--- src/rtl/branch_predict_unit.sv ---
// rtl/branch_predict_unit.sv - branch target adder, direct-mapped BTB with 2-bit counters, resolve stats
module branch_predict_unit #(
    parameter int ADDR_W  = 32,
    parameter int ENTRIES = 16,
    parameter int IDX_W   = $clog2(ENTRIES),
    parameter int TAG_W   = ADDR_W - IDX_W - 2
) (
    input  logic              clk,
    input  logic              rst,
    input  logic [ADDR_W-1:0] pc,
    output logic              predict_taken,
    output logic [ADDR_W-1:0] predict_target,
    input  logic              upd_valid,
    input  logic [ADDR_W-1:0] upd_pc,
    input  logic [ADDR_W-1:0] upd_pc_plus_4,
    input  logic [ADDR_W-1:0] upd_offset,
    input  logic              upd_taken,
    input  logic              upd_pred_taken,
    input  logic [ADDR_W-1:0] upd_pred_target,
    output logic [ADDR_W-1:0] branch_addr,
    output logic              mispredict,
    output logic [ADDR_W-1:0] redirect_pc,
    output logic [31:0]       branch_cnt,
    output logic [31:0]       mispredict_cnt
);

    logic [ENTRIES-1:0] r_valid;
    logic [TAG_W-1:0]   r_tag    [ENTRIES];
    logic [ADDR_W-1:0]  r_target [ENTRIES];
    logic [1:0]         r_ctr    [ENTRIES];
    logic [31:0]        r_branch_cnt;
    logic [31:0]        r_mispredict_cnt;

    logic [IDX_W-1:0]   w_idx;
    logic [TAG_W-1:0]   w_tag;
    logic               w_hit;
    logic [IDX_W-1:0]   w_upd_idx;
    logic [TAG_W-1:0]   w_upd_tag;
    logic               w_upd_hit;
    logic               w_target_wrong;

    // Byte-offset bits of the PCs and the top two offset bits (shifted out) never matter.
    logic               w_unused_bits;
    assign w_unused_bits = &{1'b0, pc[1:0], upd_pc[1:0], upd_offset[ADDR_W-1:ADDR_W-2]};

    assign w_idx     = pc[IDX_W+1:2];
    assign w_tag     = pc[ADDR_W-1:IDX_W+2];
    assign w_upd_idx = upd_pc[IDX_W+1:2];
    assign w_upd_tag = upd_pc[ADDR_W-1:IDX_W+2];

    // Lookup reads the array as it stood before this edge: no write-through bypass.
    always_comb begin
        w_hit          = r_valid[w_idx] && (r_tag[w_idx] == w_tag);
        predict_taken  = w_hit && r_ctr[w_idx][1];
        predict_target = predict_taken ? r_target[w_idx] : pc + ADDR_W'(4);
    end

    // Resolve path: target arithmetic is free-running, redirect only when the branch is live.
    always_comb begin
        branch_addr    = upd_pc_plus_4 + {upd_offset[ADDR_W-3:0], 2'b00};
        w_target_wrong = upd_pred_target != branch_addr;
        mispredict     = upd_valid && ((upd_taken != upd_pred_taken) ||
                                       (upd_taken && upd_pred_taken && w_target_wrong));
        redirect_pc    = upd_taken ? branch_addr : upd_pc_plus_4;
        w_upd_hit      = r_valid[w_upd_idx] && (r_tag[w_upd_idx] == w_upd_tag);
    end

    // BTB training and stats; reset wipes everything and swallows a concurrent update.
    always_ff @(posedge clk) begin
        if (rst) begin
            r_valid          <= '0;
            r_branch_cnt     <= '0;
            r_mispredict_cnt <= '0;
            for (int i = 0; i < ENTRIES; i++) begin
                r_tag[i]    <= '0;
                r_target[i] <= '0;
                r_ctr[i]    <= 2'b00;
            end
        end else if (upd_valid) begin
            r_branch_cnt <= r_branch_cnt + 32'd1;
            if (mispredict) begin
                r_mispredict_cnt <= r_mispredict_cnt + 32'd1;
            end
            if (w_upd_hit) begin
                if (upd_taken) begin
                    r_target[w_upd_idx] <= branch_addr;
                    if (r_ctr[w_upd_idx] != 2'b11) begin
                        r_ctr[w_upd_idx] <= r_ctr[w_upd_idx] + 2'd1;
                    end
                end else if (r_ctr[w_upd_idx] != 2'b00) begin
                    r_ctr[w_upd_idx] <= r_ctr[w_upd_idx] - 2'd1;
                end
            end else if (upd_taken) begin
                // Taken miss claims the slot outright, evicting any alias.
                r_valid[w_upd_idx]  <= 1'b1;
                r_tag[w_upd_idx]    <= w_upd_tag;
                r_target[w_upd_idx] <= branch_addr;
                r_ctr[w_upd_idx]    <= 2'b10;
            end
        end
    end

    assign branch_cnt     = r_branch_cnt;
    assign mispredict_cnt = r_mispredict_cnt;

endmodule

--- config.mk ---
export PLATFORM = ihp-sg13g2
export DESIGN_NAME = branch_predict_unit
export DESIGN_NICKNAME = d
export VERILOG_FILES = /design/src/rtl/branch_predict_unit.sv
export SDC_FILE = /design/constraint.sdc
export NUM_CORES = 2
export LEC_CHECK = 0
export BUFFER_PORTS_ARGS = -buffer_cell sg13g2_buf_1
export CAP_MARGIN = 10
export CELL_PAD_IN_SITES_DETAIL_PLACEMENT = 1
export CELL_PAD_IN_SITES_GLOBAL_PLACEMENT = 1
export CORE_MARGIN = 22
export CORE_UTILIZATION = 46
export CTS_CLUSTER_SIZE = 7
export DETAILED_ROUTE_END_ITERATION = 16
export GPL_TIMING_DRIVEN = 0
export PLACE_DENSITY = 0.8
export SLEW_MARGIN = 5
export SYNTH_ARGS = -nofsm -noshare
export SYNTH_HDL_FRONTEND = slang
export SYNTH_SLANG_ARGS = --single-unit
--- constraint.sdc ---
create_clock -name clk -period 2.8 [get_ports clk]
set_input_delay 0.28 -clock clk [delete_from_list [all_inputs] [get_ports clk]]
set_output_delay 0.28 -clock clk [all_outputs]
set_load 0.01 [all_outputs]
======== Word level (Yosys, flattened, before mapping) ========
Memory sizes are Yosys's and may differ from the RTL's.
Cells that the tools add are included.
storage, ports and cells
  memories ................................ 3
  logic and storage cells ................. 82
  bits in writable memories ............... 960
  input port bits ......................... 165
  bits in registers ....................... 80
  output and inout port bits .............. 162
memories
  name      depth  width  rd ports  clocked after memory_dff  wr ports  line  text
  r_target  16     32     1         0                         16        29    logic [ADDR_W-1:0] r_target [ENTRIES];
  r_tag     16     26     2         0                         16        28    logic [TAG_W-1:0] r_tag [ENTRIES];
  r_ctr     16     2      2         0                         16        30    logic [1:0] r_ctr [ENTRIES];
cells by class
  $lt $le $gt $ge ......................... 3
  equal/unequal tests ..................... 5
  multiplexer cells ....................... 43
  bitwise gates (word level) .............. 5
  add/sub/neg operators ................... 6
  reductions and logical operators ........ 14
operators by type and width
  kind                                                                                  number
  32-bit two-way mux                                                                    4
  32-bit by 1-bit adder with 32-bit output (second input constant)                      2
  26-bit equality test                                                                  2
  32-bit by 3-bit adder with 32-bit output (second input constant)                      1
  32-bit adder                                                                          1
  32-bit != test                                                                        1
  32-bit OR reduction                                                                   1
  1-bit two-way mux                                                                     29
  26-bit two-way mux                                                                    1
  26-bit OR reduction                                                                   1
  16-bit OR                                                                             1
  4-bit two-way mux                                                                     3
  4-bit by 5-bit less-than comparator with 1-bit output (second input constant)         2
  1-bit binary-select mux with 4-bit select                                             2
  1-bit logical AND                                                                     7
  2-bit two-way mux                                                                     3
  1-bit demux with 4-bit select                                                         1
  4-bit by 1-bit greater-or-equal comparator with 1-bit output (second input constant)  1
  1-bit OR                                                                              3
  3-bit AND reduction                                                                   1
  2-bit by 1-bit adder with 2-bit output (second input constant)                        1
  2-bit != test (second input constant)                                                 1
  2-bit AND reduction                                                                   1
  2-bit nonzero test                                                                    1
  5 further kinds                                                                       5

======== Logic depth before layout (Yosys ltp) ========
An unclocked memory read counts as a cell.
  word-level depth ........................ 12
  gate-level depth with buffers ........... 21
  depth with buffers taken out ............ 12

======== Least setup slack after synthesis ========
OpenSTA, ideal clock, no wires.
  path kind ............................... input to output
  from .................................... input port pc[4]
  to ...................................... output port predict_target[31]
  arrival ................................. 2.362 ns
  path slack .............................. 0.158 ns
  cell stages on the path ................. 19
  data required time ...................... 2.520 ns
  buffers on the path ..................... 7
  cells stage by stage .................... buf_4 and4_1 buf_1 and3_1 buf_2 and4_1 buf_2 and4_1 buf_2 and2_1 buf_1 and3_1 and2_1 buf_1 nand3_1 nor2_1 nand3_1 xnor2_1 mux2_1
on the way
  longest elaborated chain between the ends .. 5
  elaborated cells between the ends (all ways) .. 10
  those cells by class .................... 1 x add/sub; 1 x eq/ne; 3 x mux; 2 x reduce/logical; 3 x memory
RTL lines
  element                                                                          line  text
  from (decl)                                                                      10    input logic [ADDR_W-1:0] pc,
  memory 16 x 26 bit or 1-bit binary-select mux with 4-bit select (tied branches)  -
  26-bit equality test or 1-bit two-way mux (tied branches)                        53    w_hit = r_valid[w_idx] && (r_tag[w_idx] == w_tag);
  1-bit logical AND                                                                53
  1-bit logical AND                                                                54    predict_taken = w_hit && r_ctr[w_idx][1];
  32-bit two-way mux (*)                                                           55    predict_target = predict_taken ? r_target[w_idx] : pc + ADDR_W'(4);
  to (decl)                                                                        12    output logic [ADDR_W-1:0] predict_target,
Every way passes the cells marked *; elsewhere a longest branch is shown, timed or not. The select of a mux whose other input is x is not followed.

======== Final worst setup path ========
  from .................................... input port upd_pred_target[1]
  to ...................................... output port mispredict
on the way
  longest elaborated chain between the ends .. 4
RTL lines
  element            line  text
  from (decl)        19    input logic [ADDR_W-1:0] upd_pred_target,
  32-bit != test     61    w_target_wrong = upd_pred_target != branch_addr;
  1-bit logical AND  63    (upd_taken && upd_pred_taken && w_target_wrong));
  1-bit logical OR   62    mispredict = upd_valid && ((upd_taken != upd_pred_taken) ||
  1-bit logical AND  62
  to (decl)          21    output logic mispredict,
No other way between the ends.

==> impl_metrics.tcl <==
set metrics [dict create \
    synth.avg_cell_area_um2 19.7 \
    place.gp.congestion 0.553 \
    root_buffer "buf_16" \
    initial_utilization 0.464 \
    first_iter_violations 7867 \
    drcViolationCount 0 \
    wl_per_cell_um 59.4 \
    p_per_area_nw_per_um2 303 \
    path_max_fanout 2 \
    max_stage_delay_ns 0.86 \
    p_leak_nw 5710 \
    finalSetupViolCount 645 \
    metal2_usage 0.395 \
    end_kind "output pin" \
    crit_arrival_ns 3.93 \
    synth_area_leaders "dfrbpq_1 49%, mux4_1 16%, nand3b_1 5.9%" \
    outcome "finished with violations" \
    yosys.area.top_type_share 0.487 \
    seq_area_frac_synth 0.487 \
    cts.sinks 1040 \
    fin_util 0.613 \
    core_um2 225000 \
    vias 59300 \
    crit_path_cell_trace "buf_2 -> xnor2_1 -> nand4_1 -> or4_1 -> nor4_2 -> nand4_1 -> or4_1 -> nor4_2 -> nand4_1 -> nor4_2 -> buf_8 -> buf_16 -> buf_16 -> buf_16 -> buf_16 -> nor2_2 -> buf_2" \
    synth_cell_types 35 \
    clk_latency_ns 0.44 \
    dp_cells 7027 \
    grt_max_degree 17 \
    swShare 0.205 \
    drv_cap 0 \
    cp_common_cell "buf_16" \
    ant_nets 0 \
    metal4_usage 0.0338 \
    final_cell_mix "1,040 x tiehi, 1,017 x buf_1, 1,008 x dfrbpq_1, 559 x o21ai_1, 486 x nand3b_1" \
    final_hold_viol_count 0 \
    syn_area_um2 105000 \
    postSynthRegisterBits 1040 \
    antenna_found_initial 6 \
    row_count 125 \
    layout-drive-gt1-share 0.132 \
    max_freq_ghz 0.237 \
    p_int_w 0.0332 \
    htreeDepth 5 \
    postLayoutCellArea_um2 138000 \
    rsz0062_at_grt "true" \
    finalSetupTns_ns -292.50 \
    clkSlewWorstSetupHoldPaths_ns 0.02 \
    min_period_ns 4.21 \
    min_path_type "in2reg" \
    grtUsageTotal 0.180 \
    cts_made_buffers 198 \
    pwr-share-seq 0.487 \
    top_usage_layer "Metal2" \
    die_y_um 521 \
    die_area_um2 271000 \
    cp.required_ns 2.52 \
    grt_util_metal3 0.297 \
    switching_power_w 0.00859 \
    violations "fanout limit, setup timing" \
    die_w_um 521 \
    dr.pass1.iters 6 \
    min_period_over_period 1.50 \
    ys_warn_count 1 \
    fill_cells 13400 \
    clockPowerShare 0.398 \
    routed_via_density 7.89 \
    pwr-share-comb 0.115 \
    fin_nets 7659 \
    crit_path_start_kind "input pin" \
    slew_headroom 0.573 \
    grt_first_pass_wirelength_mm 531 \
    ir_drop_v 0.0188 \
    tritoncts "built" \
    place_hpwl_mm 280 \
    criticalPathCategory "in2out" \
    worst_pin_slew_ns 1.07 \
    skew_ns 0.0182 \
    slowest_stage "nand4_1" \
    overflow 0 \
    syn_inst 5296 \
    place_area_um2 117000 \
    setup_ws_ns -1.41 \
    final_common_cell "tiehi" \
    fanout_violations 1 \
    instances_no_fill 7507 \
    io_pins 327 \
    yosys.area.top_type "dfrbpq_1" \
    grt_pass1_vias 53400 \
    io_buffer_count 213 \
    cts_buffer_depth 4 \
    drt_wl_total_mm 446 \
    area_growth_pct 32.0 \
    tap_cells 0 \
    maxSlewViolCount 0 \
]
[through the flow]
stage                     setup slack [ns]  hold slack, ns  power (W)
after detailed placement             -2.61           0.288     0.0242
after CTS                            -1.66         0.00401     0.0404
final                                -1.41           0.119     0.0418
after floorplan                      0.158           0.272     0.0227
after global placement               -1.91           0.285     0.0238
after global routing                 -1.75         0.00916     0.0422
[layer usage]
layer	vias up	wire [um]
Metal1	23700	-
Metal5	-	7070
Metal2	29300	184000
Metal4	467	67400
Metal3	5818	187000
[cell families after synthesis]
family,count (synthesis),synth area share
mux,534,0.176
simple gates,1189,0.120
compound gates,1164,0.110
buf+inv,1171,0.0788
flops,1040,0.487
xor+xnor,197,0.0274
other cells,1,0.0000694
[power by group through the flow]
| stage | combinational (W) | clock [W] | sequential, W |
|---|---|---|---|
| floorplan | 0.00223 | 0 | 0.0205 |
| global placement | 0.00331 | 0 | 0.0205 |
| detailed placement | 0.00370 | 0 | 0.0205 |
| CTS | 0.00409 | 0.0159 | 0.0204 |
| global route | 0.00493 | 0.0169 | 0.0204 |
| finish | 0.00481 | 0.0167 | 0.0204 |
[sequential cells by signal, summed over array words and instances (netlist names)]
signal          flops
r_ctr              32
r_tag             416
r_valid            16
branch_cnt         32
mispredict_cnt     32
r_target          512
[cell usage after synthesis]
| library cell | n |
|---|---|
| nor4_1 | 16 |
| buf_2 | 122 |
| or3_1 | 36 |
| a221oi_1 | 19 |
| nand4_1 | 48 |
| a21oi_1 | 130 |
| nor2b_1 | 78 |
| and4_1 | 17 |
| and3_1 | 16 |
| mux2_1 | 97 |
| nand2_1 | 125 |
| or4_1 | 8 |
| a22oi_1 | 426 |
| mux4_1 | 437 |
| a21o_1 | 23 |
| inv_1 | 478 |
| and2_1 | 37 |
| a21oi_2 | 7 |
| nor4_2 | 3 |
| nor3_1 | 37 |
| buf_1 | 537 |
| tiehi | 1 |
| xor2_1 | 51 |
| buf_8 | 8 |
| buf_4 | 24 |
| nor2_1 | 146 |
| nor2_2 | 1 |
| nand2b_1 | 49 |
| nand3b_1 | 486 |
| or2_1 | 20 |
| xnor2_1 | 146 |
| dfrbpq_1 | 1040 |
| nand3_1 | 66 |
| buf_16 | 2 |
| o21ai_1 | 559 |
[critical path: cells and delay by family]
family	cells	cell delay, ns
and+or+nand+nor	9	2.89
xor gates and xnor gates	1	0.09
buffers and inverters	7	0.64
[final cells by class]
| class | count | area [um^2] | area share |
|---|---|---|---|
| Sequential cell | 1040 | 51000 | 0.370 |
| Multi-Input combinational cell | 3084 | 45900 | 0.332 |
| Timing Repair Buffer | 969 | 13100 | 0.0947 |
| Clock buffer | 210 | 9500 | 0.0688 |
| Buffer | 683 | 8360 | 0.0606 |
| Tie cell | 1040 | 7550 | 0.0547 |
| Inverter | 478 | 2630 | 0.0191 |
| Antenna cell | 3 | 16.3 | 0.000118 |
[timing repair]
action / in CTS / in global routing
setup buffers: 94 / 193
setup endpoints to repair: 1065 / 528
pin swaps: 67 / 145
gates resized for setup: 903 / 423
hold endpoints to repair: 12 / 0
hold buffers: 2 / 0
[path summary, 6_finish.rpt]
| check | start | to | slack [ns] | cells past startpoint |
|---|---|---|---|---|
| hold / removal | upd_valid | branch_cnt[0] | 0.12 | 3 |
| setup / recovery | upd_pred_target[1] | mispredict | -1.41 | 17 |
| setup reg to reg | r_tag[1][11] | r_tag[11][19] | -0.41 | 15 |
| hold reg to reg | r_target[5][28] | r_target[5][28] | 0.30 | 2 |
No activity file was read; power rests on OpenSTA's default activity.
